<file path="src/rtl/kalman_pkg.sv">
// Shared types and helpers for the filter arbiter: FSM state encoding,
// default datapath width and a width helper for index ports.
package kalman_pkg;

  typedef enum logic [1:0] {
    ST_IDLE  = 2'd0,
    ST_ISSUE = 2'd1,
    ST_WAIT  = 2'd2,
    ST_DONE  = 2'd3
  } state_t;

  localparam int DW_DEF = 8;

  // Index width with a floor of one bit, so single-entry ranges still get a port.
  function automatic int clog2(input int v);
    int r;
    r = 0;
    for (int i = 0; i < 31; i++) begin
      if ((1 << i) < v) r = i + 1;
    end
    return (r < 1) ? 1 : r;
  endfunction

endpackage

</file>
<file path="src/rtl/rr_arbiter.sv">
// Combinational round-robin pick: first set request at or after rr_ptr,
// wrapping modulo N_CH.
module rr_arbiter
  import kalman_pkg::*;
#(
  parameter int N_CH = 4,
  parameter int IW   = 2
) (
  input  logic [N_CH-1:0] req,
  input  logic [IW-1:0]   rr_ptr,
  output logic [IW-1:0]   grant_idx,
  output logic            grant_any
);

  int          w_sum;
  logic [IW-1:0] w_idx;

  always_comb begin
    grant_idx = '0;
    grant_any = 1'b0;
    w_sum     = 0;
    w_idx     = '0;
    for (int i = 0; i < N_CH; i++) begin
      w_sum = int'(rr_ptr) + i;
      if (w_sum >= N_CH) w_sum = w_sum - N_CH;
      w_idx = IW'(w_sum);
      if (!grant_any && req[w_idx]) begin
        grant_any = 1'b1;
        grant_idx = w_idx;
      end
    end
  end

endmodule

</file>
<file path="src/rtl/kalman_arbiter.sv">
// Time-shares one kalman_filter among N_CH sensor channels: round-robin grant,
// one-cycle valid to the filter, bounded wait for ready, tagged result or timeout.
module kalman_arbiter
  import kalman_pkg::*;
#(
  parameter int N_CH    = 4,
  parameter int DW      = DW_DEF,
  parameter int TIMEOUT = 64
) (
  input  logic                       clk,
  input  logic                       rst,
  input  logic [N_CH-1:0]            req,
  input  logic [N_CH*DW-1:0]         sample_flat,
  output logic [N_CH-1:0]            ack,
  output logic                       kf_valid,
  output logic [DW-1:0]              kf_measurement,
  input  logic [DW-1:0]              kf_filtered,
  input  logic                       kf_ready,
  output logic                       res_valid,
  output logic [clog2(N_CH)-1:0]     res_ch,
  output logic [DW-1:0]              res_data,
  output logic                       timeout_err
);

  localparam int IW = clog2(N_CH);
  localparam int CW = clog2(TIMEOUT);

  state_t          r_state, w_state_nxt;
  logic [IW-1:0]   r_ptr, w_ptr_nxt;
  logic [IW-1:0]   r_grant, w_grant_nxt;
  logic [CW-1:0]   r_cnt, w_cnt_nxt;
  logic [N_CH-1:0] r_ack, w_ack_nxt;
  logic            r_kf_valid, w_kf_valid_nxt;
  logic [DW-1:0]   r_meas, w_meas_nxt;
  logic            r_res_valid, w_res_valid_nxt;
  logic [IW-1:0]   r_res_ch, w_res_ch_nxt;
  logic [DW-1:0]   r_res_data, w_res_data_nxt;
  logic            r_timeout, w_timeout_nxt;

  logic [IW-1:0]   w_grant_idx;
  logic            w_grant_any;
  logic [DW-1:0]   w_sample;
  logic [N_CH-1:0] w_onehot;

  function automatic logic [IW-1:0] next_ch(input logic [IW-1:0] g);
    return (g == IW'(N_CH - 1)) ? '0 : g + IW'(1);
  endfunction

  rr_arbiter #(
    .N_CH (N_CH),
    .IW   (IW)
  ) u_rr (
    .req       (req),
    .rr_ptr    (r_ptr),
    .grant_idx (w_grant_idx),
    .grant_any (w_grant_any)
  );

  assign w_sample = sample_flat[w_grant_idx*DW +: DW];
  assign w_onehot = N_CH'(1) << w_grant_idx;

  always_ff @(posedge clk) begin
    if (!rst) begin
      r_state     <= ST_IDLE;
      r_ptr       <= '0;
      r_grant     <= '0;
      r_cnt       <= '0;
      r_ack       <= '0;
      r_kf_valid  <= 1'b0;
      r_meas      <= '0;
      r_res_valid <= 1'b0;
      r_res_ch    <= '0;
      r_res_data  <= '0;
      r_timeout   <= 1'b0;
    end else begin
      r_state     <= w_state_nxt;
      r_ptr       <= w_ptr_nxt;
      r_grant     <= w_grant_nxt;
      r_cnt       <= w_cnt_nxt;
      r_ack       <= w_ack_nxt;
      r_kf_valid  <= w_kf_valid_nxt;
      r_meas      <= w_meas_nxt;
      r_res_valid <= w_res_valid_nxt;
      r_res_ch    <= w_res_ch_nxt;
      r_res_data  <= w_res_data_nxt;
      r_timeout   <= w_timeout_nxt;
    end
  end

  // Every output is a register; this block computes their next values, so pulses
  // are set on the edge that enters the state they belong to.
  always_comb begin
    w_state_nxt     = r_state;
    w_ptr_nxt       = r_ptr;
    w_grant_nxt     = r_grant;
    w_cnt_nxt       = r_cnt;
    w_ack_nxt       = '0;
    w_kf_valid_nxt  = 1'b0;
    w_meas_nxt      = r_meas;
    w_res_valid_nxt = 1'b0;
    w_res_ch_nxt    = r_res_ch;
    w_res_data_nxt  = r_res_data;
    w_timeout_nxt   = 1'b0;

    unique case (r_state)
      ST_IDLE: begin
        if (w_grant_any) begin
          w_state_nxt    = ST_ISSUE;
          w_grant_nxt    = w_grant_idx;
          w_meas_nxt     = w_sample;
          w_ack_nxt      = w_onehot;
          w_kf_valid_nxt = 1'b1;
        end
      end
      ST_ISSUE: begin
        w_state_nxt = ST_WAIT;
        w_cnt_nxt   = '0;
      end
      ST_WAIT: begin
        // Ready takes precedence over an expiring counter in the same cycle.
        if (kf_ready) begin
          w_state_nxt     = ST_DONE;
          w_res_data_nxt  = kf_filtered;
          w_res_ch_nxt    = r_grant;
          w_res_valid_nxt = 1'b1;
        end else if (r_cnt == CW'(TIMEOUT - 1)) begin
          w_state_nxt   = ST_IDLE;
          w_res_ch_nxt  = r_grant;
          w_timeout_nxt = 1'b1;
          w_ptr_nxt     = next_ch(r_grant);
        end else begin
          w_cnt_nxt = r_cnt + CW'(1);
        end
      end
      ST_DONE: begin
        w_state_nxt = ST_IDLE;
        w_ptr_nxt   = next_ch(r_grant);
      end
      default: begin
        w_state_nxt = ST_IDLE;
      end
    endcase
  end

  assign ack            = r_ack;
  assign kf_valid       = r_kf_valid;
  assign kf_measurement = r_meas;
  assign res_valid      = r_res_valid;
  assign res_ch         = r_res_ch;
  assign res_data       = r_res_data;
  assign timeout_err    = r_timeout;

endmodule

</file>
<file path="config.mk">
export PLATFORM = ihp-sg13g2
export DESIGN_NAME = kalman_arbiter
export DESIGN_NICKNAME = d
export VERILOG_FILES = /design/src/rtl/kalman_pkg.sv /design/src/rtl/rr_arbiter.sv /design/src/rtl/kalman_arbiter.sv
export SDC_FILE = /design/constraint.sdc
export NUM_CORES = 1
export LEC_CHECK = 0
export BUFFER_PORTS_ARGS = -buffer_cell sg13g2_buf_4
export CORE_MARGIN = 35
export CORE_UTILIZATION = 51
export CTS_CLUSTER_DIAMETER = 60
export DETAILED_ROUTE_END_ITERATION = 8
export GPL_TIMING_DRIVEN = 0
export PLACE_DENSITY = 0.82
export RECOVER_POWER = 100
export SLEW_MARGIN = 20
export SYNTH_ARGS = -nofsm -noshare
export SYNTH_HDL_FRONTEND = slang
export SYNTH_HIERARCHICAL = 1
export SYNTH_SLANG_ARGS = --single-unit
</file>
<file path="constraint.sdc">
create_clock -name clk -period 1.5 [get_ports clk]
set_input_delay 0.15 -clock clk [delete_from_list [all_inputs] [get_ports clk]]
set_output_delay 0.15 -clock clk [all_outputs]
set_load 0.02 [all_outputs]
</file>
== After elaboration in Yosys (flattened, before gate mapping) ==
Index checks and enable logic that the tools add are counted.
Word-level totals
  flip-flop bits (word level): 37
  input port bits: 47
  word-level logic and storage cells: 98
  output and inout bits: 25
Cells by class
  eq/ne operators: 10
  multiplexer cells: 36
  $lt $le $gt $ge: 8
  shift-type cells: 2
  add/subtract/negate cells: 9
  bitwise logic cells: 2
  reductions and logical operators: 20
Operators by type and width (count)
  2-bit 2-to-1 mux: 16
  32-bit by 6-bit variable part select with 8-bit output: 1
  2-bit by 3-bit less-than comparator with 1-bit output, second input constant: 4
  6-bit 2-to-1 mux: 2
  6-bit one-hot mux with 2 select lines: 1
  2-bit AND reduction: 6
  1-bit 2-to-1 mux: 11
  3-bit >= comparator, second input constant: 3
  3-bit AND reduction: 3
  1-bit binary-select mux with 2-bit select: 4
  2-bit one-hot mux with 4 select lines: 1
  2-bit by 1-bit subtractor with 2-bit output, second input constant: 4
  2-bit by 2-bit adder with 3-bit output, second input constant: 2
  6-bit by 1-bit adder with 6-bit output, second input constant: 1
  2-bit equality test, second input constant: 3
  6-bit equality test, second input constant: 1
  2-bit != test, second input constant: 3
  2-bit nonzero test: 3
  2-bit one-hot mux with 2 select lines: 1
  1-bit by 2-bit << shifter with 4-bit output, first input constant: 1
  2-bit by 1-bit adder with 3-bit output, second input constant: 1
  2-bit by 3-bit >= comparator with 1-bit output, second input constant: 1
  1-bit logical AND: 3
  1-bit zero test: 3
  7 further kinds: 8

== Depth between registers and ports, before layout ==
Gate-level depths: netlist (run 1).
  depth in word-level cells: 16
  gate-level depth with buffers: 8
  gate-level depth less buffers: 6

== Hierarchy ==
Netlist (run 1), hierarchy kept.
Modules (own cells, without submodules)
  kalman_arbiter: cells an instance 177, area an instance 3343.9 µm², seq. area each 1812.6 µm², times used 1
  rr_arbiter: cells an instance 14, area an instance 136.1 µm², seq. area each 0.0 µm², times used 1

== Worst setup path after synthesis (run 1) ==
Ideal clock, no wire load.
  kind: flip-flop to flip-flop
  from: reg r_ptr[1]
  to: reg r_meas[0] (netlist: kf_measurement[0])
  required time: 1.381 ns
  setup time: 0.119 ns
  data arrival time: 1.253 ns
  stages on the path, launching flop included: 8
  setup slack: 0.128 ns
  clock period less this slack: 1.372 ns
  path buffers: 2
  cell sequence: dfrbpq_1 -> mux2_1 -> a221oi_1 -> buf_2 -> buf_2 -> mux4_1 -> and2_1 -> a21o_1
On the way
  cells in the longest elaborated chain, start to end: 15
  elaborated cells between the ends (all ways): 39
  classes of those cells: 7 x add/sub; 4 x order compare; 1 x shift; 20 x mux; 7 x reduce/logical
Ends and longest elaborated chain
  start: declaration: RTL line kalman_arbiter.sv:29  | logic [IW-1:0] r_ptr, w_ptr_nxt;
  start signal: assignment: RTL line kalman_arbiter.sv:77  | r_ptr <= w_ptr_nxt;
  parallel branches: the longest is 13 deep, another holds 2-bit by 1-bit adder with 3-bit output
  2-bit 2-to-1 mux (*): RTL line rr_arbiter.sv:27  | if (!grant_any && req[w_idx]) begin
  net w_grant_idx[0]: RTL line kalman_arbiter.sv:40  | logic [IW-1:0] w_grant_idx;
  32-bit by 6-bit variable part select with 8-bit output (*): RTL line kalman_arbiter.sv:59  | assign w_sample = sample_flat[w_grant_idx*DW +: DW];
  end signal: assignment: RTL line kalman_arbiter.sv:82  | r_meas <= w_meas_nxt;
  end: declaration: RTL line kalman_arbiter.sv:34  | logic [DW-1:0] r_meas, w_meas_nxt;
Mark *: on every way through the listed nets, which the timed path passes. The select of a mux whose other input is x is not followed.
A chain may end at the register's enable or synchronous reset.

== Worst setup path in the final report (run 1) ==
Same ends and word-level chain as after synthesis.

==> results.yml, run 1 <==
power:
  power_per_cell_area_nw_per_um2: 470.6
  peakVddDrop_mv: 5.739
  power_mw: 2.260
  power_leakage_nw: 132.1
drt:
  route.antenna.remaining_nets: 0
  remaining_drc_errors: 0
  dr_total_vias: 1694
  drt_iter0_drc: 85
  wl_per_cell_um: 28.54
  firstDrtPassIters: 4
  detail_route.vias_per_cell: 5.310
  drt-total-wl_mm: 9.105
setup_path:
  critical_path_arrival_ns: 1.51
  timing.rr.start: "r_ptr[1]"
  critPathSlowestCell: "sg13g2_mux4_1"
  path_max_fanout: 8
  critPathKind: "reg2reg"
  slowest_delay_ns: 0.23
  required_ns: 1.61
  cp_top_family: "multiplexers"
  cp-end-kind: "flop"
  timing.critical_path.cells: "mux2_1 > a221oi_1 > buf_1 > buf_2 > buf_8 > mux4_1 > and2_1 > a21o_1"
  cp_launch_point: "r_ptr[1]"
  critPathLaunchType: "flop"
  critical_path.n_buffers_inverters: 3
place:
  dp_cells: 306
  port-buffer-count: 69
  placement_stage_cell_area_sq_um: 4815
  placer_congestion: 0.5378
  dp_hpwl_mm: 7.620
  placement.setup.worst_slack_ns: -0.2619
synthesis:
  synth_seq_cells: 37
  synth_most_common_cell: "sg13g2_dfrbpq_1"
  synthTopCellsByArea: "sg13g2_dfrbpq_1 52%, sg13g2_mux4_1 8.8%, sg13g2_a21oi_1 5.2%"
  synth_seq_area_share_pct: 52.09
  synthesis.yosys.warnings: 4
  synth_cells: 191
  post_synth.cell_area_avg_sq_um: 18.22
  syn-cell-area_sq_um: 3480
  dominantRegCellSynth: "sg13g2_dfrbpq_1"
  synth_top_cell_area_share_pct: 52.09
  synth_top_cells_by_count: "37 x sg13g2_dfrbpq_1, 20 x sg13g2_a21oi_1, 17 x sg13g2_nand2_1"
  synth.lib_cells_used.distinct: 26
  synth.largest_area_cell: "sg13g2_dfrbpq_1"
worst_hold_path:
  worst_hold_path_type: "in2reg"
  hold_path.startpoint: "kf_filtered[7]"
timing:
  grt_setup_unrepaired: "no"
  max-slew-margin-rel_pct: 86.33
  slew_viol_final: 0
  skew_ns: 0.005938
  setup_viol: 0
  hold_viol_final: 0
  fmax_mhz: 715.3
  number_of_max_fanout_violations_in_the_final_report: 0
  worst-slew-pin-transition_ns: 0.3427
  postLayoutSetupSlackWorst_ns: 0.1019
  final.period_utilization_pct: 93.20
  layout_min_cycle_time_ns: 1.398
floorplanning:
  die_width_um: 152.6
  floorplan.rows: 21
  start_util_pct: 53.10
  placeableCoreArea_sq_um: 6554
  n_tap_cell: 0
  floorplan.io_pins: 72
  chipHeight_um: 152.6
  design.die.area_sq_um: 23290
finish:
  area_growth_syn_to_fin_pct: 38.01
  area_occupied_by_multi_input_gates_sq_um: 1542
  nFillCells: 337
  fin_nets: 365
  ratio_of_cells_with_drive_above_1_in_the_final_layout_pct: 17.87
  ff_latch_area_sq_um: 1814
  utilization_pct: 73.28
  diodes: 0
  stdcell_count: 319
  postLayoutCellArea_sq_um: 4803
cts:
  cts.clk_slew.worst_paths_ns: 0.04
  cts_buffer_depth: 2
  tritoncts: "built"
  deepest_level_of_the_cts_h_tree: 3
  worst_skew_pair.late_latency_ns: 0.23
  cts_num_sinks: 37
  cts-root-buf: "sg13g2_buf_4"
  tritoncts.num_buffers: 9
  cts-hold-fix-buffers: 0
grt:
  largest_net_degree_at_the_start_of_global_routing: 9
  grt.overflow.total: 0
  grt_pass1_wl_mm: 12.92
  initial_antenna_violation_count: 0
  grt.total_usage_pct: 5.145
  number_of_global_route_vias_before_repair: 1693
run:
  cap_violations: 0
run_status:
  status: "finished, final reports clean"
-- cells by family (layout without fill, tap and decap cells) --
logic type	count (synthesis)	after routing	share of synthesized area (%)
AO/OA/AOI/OAI	40	40	11.42
XOR/XNOR	1	1	0.4171
buffers and inverters	17	109	3.545
flip-flops	37	37	52.09
multiplexers	13	13	11.37
other	1	37	0.2086
AND/OR/NAND/NOR	82	82	20.96
-- path summary, 6_finish.rpt --
kind | cells after the start | end | slack [ns]
hold / removal | 3 | res_data[7] | 0.1
hold reg to reg | 2 | res_data[7] | 0.30
setup reg to reg | 8 | kf_measurement[0] | 0.10
setup / recovery | 8 | kf_measurement[0] | 0.10
-- placed cells by master, fill, tap and decap left out, drive strengths merged, types with 8 or more instances in the layout --
cell    netlist  routed
a21o          8       8
o21ai        11      11
buf          11     100
and2         16      16
tiehi         1      37
a21oi        20      20
nand2b        8       8
nor2         12      12
nand3        10      10
nand2        17      17
mux4          8       8
inv           6       9
dfrbpq       37      37
-- sequential cells by signal (all words and copies together) (netlist names) --
signal / cells
res_valid: 1
r_state: 2
kf_valid: 1
res_data: 8
ack: 4
kf_measurement: 8
res_ch: 2
r_cnt: 6
r_ptr: 2
r_grant: 2
timeout_err: 1
-- metal layers --
metal	up-vias	wire length (um)	global-route usage (%)
Metal5	-	0	0
Metal4	0	82	0
Metal2	749	5810	14.83
Metal1	928	-	-
Metal3	17	3212	6.618
-- per-stage QoR --
stage / setup TNS [ns] / hold slack, ns
2_1_floorplan: 0 / 0.2590
3_3_place_gp: -0.06184 / 0.2890
3_5_place_dp: -1.241 / 0.2937
4_1_cts: 0 / 0.09056
5_1_grt: 0 / 0.07928
6_report: 0 / 0.09708
-- power by group --
| part | switching (mW) | internal [mW] | total (mW) |
|---|---|---|---|
| clock | 0.231 | 0.226 | 0.457 |
| sequential | 0.0214 | 1.42 | 1.44 |
| combinational | 0.185 | 0.176 | 0.361 |
| total | 0.438 | 1.82 | 2.26 |
-- worst register-to-register path: stages (launching register included) --
cell and delay (ns):
sg13g2_dfrbpq_2 0.22, sg13g2_mux2_1 0.17, sg13g2_a221oi_1 0.17, sg13g2_buf_1 0.12, sg13g2_buf_2 0.10, sg13g2_buf_8 0.10, sg13g2_mux4_1 0.23, sg13g2_and2_1 0.08
sg13g2_a21o_1 0.11
-- layout make-up --
class | instances | area share, %
sequential | 37 | 37.78
timing repair buffer | 80 | 19.08
inverter | 6 | 0.6800
tie | 37 | 5.591
buffer | 11 | 1.700
clock inverter | 3 | 0.3400
multi-input combinational | 136 | 32.11
clock buffer | 9 | 2.720
-- repair_timing --
item,4_1_cts,5_1_grt
gates resized for setup,2,3
pin swaps,0,0
setup buffers,1,0
endpoints found under the hold margin,0,0
endpoints found under the setup margin,5,6
Note: power is estimated with default switching activity, not from simulation.
==> run 2, diff against run 1 <==
--- a/config.mk
+++ b/config.mk
@@ -5,9 +5,11 @@
 export SDC_FILE = /design/constraint.sdc
 export NUM_CORES = 1
 export LEC_CHECK = 0
-export BUFFER_PORTS_ARGS = -buffer_cell sg13g2_buf_4
+export BUFFER_PORTS_ARGS = -buffer_cell sg13g2_buf_2
+export CELL_PAD_IN_SITES_DETAIL_PLACEMENT = 1
+export CELL_PAD_IN_SITES_GLOBAL_PLACEMENT = 1
 export CORE_MARGIN = 35
-export CORE_UTILIZATION = 51
+export CORE_UTILIZATION = 40
 export CTS_CLUSTER_DIAMETER = 60
 export DETAILED_ROUTE_END_ITERATION = 8
 export GPL_TIMING_DRIVEN = 0
==> run 2 against run 1 <==
Non-clock buffer count stayed put; highest routed layer is now Metal5; flip-flop and latch count stayed put; sequential power is essentially flat.
==> results.yml, run 2 (synthesis gave the netlist of run 1 again) <==
drt:
  drt_iter0_drc: 73
  firstDrtPassIters: 4
  route.antenna.remaining_nets: 0
  detail_route.vias_per_cell: 5.304
  dr_total_vias: 1692
  drt-total-wl_mm: 9.146
  wl_per_cell_um: 28.67
  remaining_drc_errors: 0
grt:
  initial_antenna_violation_count: 0
  grt_pass1_wl_mm: 13.30
  largest_net_degree_at_the_start_of_global_routing: 9
  grt.overflow.total: 0
  number_of_global_route_vias_before_repair: 1901
  grt.total_usage_pct: 4.644
floorplanning:
  die_width_um: 163.3
  start_util_pct: 42.99
  floorplan.rows: 23
  chipHeight_um: 163.3
  n_tap_cell: 0
  placeableCoreArea_sq_um: 8096
  floorplan.io_pins: 72
  design.die.area_sq_um: 26660
finish:
  diodes: 0
  ratio_of_cells_with_drive_above_1_in_the_final_layout_pct: 18.50
  nFillCells: 562
  ff_latch_area_sq_um: 1814
  postLayoutCellArea_sq_um: 4563
  layout.cells.most_common: "sg13g2_buf_2"
  final_cell_mix: "46 x sg13g2_buf_2, 43 x sg13g2_buf_1, 37 x sg13g2_tiehi"
  area_growth_syn_to_fin_pct: 31.13
  area_occupied_by_multi_input_gates_sq_um: 1542
  fin_nets: 365
run_status:
  status: "finished, final reports clean"
cts:
  cts-hold-fix-buffers: 0
  worst_skew_pair.late_latency_ns: 0.22
  tritoncts.num_buffers: 9
  cts_num_sinks: 37
  deepest_level_of_the_cts_h_tree: 3
  cts-root-buf: "sg13g2_buf_4"
  tritoncts: "built"
  cts.clk_slew.worst_paths_ns: 0.04
  cts_buffer_depth: 2
timing:
  number_of_max_fanout_violations_in_the_final_report: 0
  setup_viol: 0
  final.period_utilization_pct: 94.81
  worst-slew-pin-transition_ns: 0.3221
  fmax_mhz: 703.2
  setup_total_negative_slack_ns: 0
  layout_min_cycle_time_ns: 1.422
  max-slew-margin-rel_pct: 87.15
  skew_ns: 0.005094
  grt_setup_unrepaired: "no"
  slew_viol_final: 0
  hold_viol_final: 0
place:
  dp_hpwl_mm: 7.574
  port-buffer-count: 69
  placement_stage_cell_area_sq_um: 4440
  placer_congestion: 0.5406
power:
  power_per_cell_area_nw_per_um2: 488.7
  power_leakage_nw: 207.8
  peakVddDrop_mv: 5.273
setup_path:
  critPathLaunchType: "flop"
  path_max_fanout: 8
  required_ns: 1.61
  critPathKind: "reg2reg"
  cp-end-kind: "flop"
  critical_path_arrival_ns: 1.53
run:
  cap_violations: 0
worst_hold_path:
  worst_hold_path_type: "in2reg"
-- run 2: where the power goes --
part / switching, mW / internal, mW
clock: 0.230 / 0.226
sequential: 0.0194 / 1.42
combinational: 0.182 / 0.152
-- run 2: repair_timing --
action,in CTS,in global routing
setup buffers,1,0
gates resized for setup,2,2
pin swaps,0,0
endpoints found under the setup margin,5,5
-- run 2: final timing paths --
path	startpoint	to	slack [ns]	cells after the start
worst max-delay path	r_ptr[1]	kf_measurement[4]	0.08	8
worst min-delay path	kf_filtered[7]	res_data[7]	0.10	3
worst max register to register	r_ptr[1]	kf_measurement[4]	0.08	8
worst min register to register	res_data[1]	res_data[1]	0.30	2
-- run 2: metrics by stage --
step	util, %	instances	worst slack [ns]	hold slack [ns]	total power [mW]
final	56.36	319	0.07785	0.1011	2.230
after global routing	56.36	319	0.01672	0.09125	2.321
after CTS	56.84	319	0.02721	0.09238	2.259
after detailed placement	54.84	306	-0.2301	0.2907	1.801
after global placement	53.94	296	-0.03770	0.2849	1.785
after floorplan	-	227	0.1280	0.2590	1.661
-- run 2: final cells by class --
type                            instances  area share [%]
Clock inverter                          3          0.3579
Inverter                                6          0.7157
Multi-Input combinational cell        136           33.80
Clock buffer                            9           2.863
Timing Repair Buffer                   80           14.63
Buffer                                 11           1.988
Tie cell                               37           5.885
Sequential cell                        37           39.76
-- run 2: metal layers --
layer   wire [um]  vias up  GRT usage, %
Metal3       3694       19         6.833
Metal5          6        -             0
Metal1          -      926             -
Metal4         69        2             0
Metal2       5376      745         12.34
-- run 2: critical path: stages (launching register included) --
cell and delay, ns:
sg13g2_dfrbpq_2 0.22, sg13g2_mux2_1 0.17, sg13g2_a221oi_1 0.16, sg13g2_buf_2 0.12
sg13g2_buf_2 0.08, sg13g2_buf_4 0.14, sg13g2_mux4_1 0.24, sg13g2_and2_1 0.08
sg13g2_a21o_1 0.10
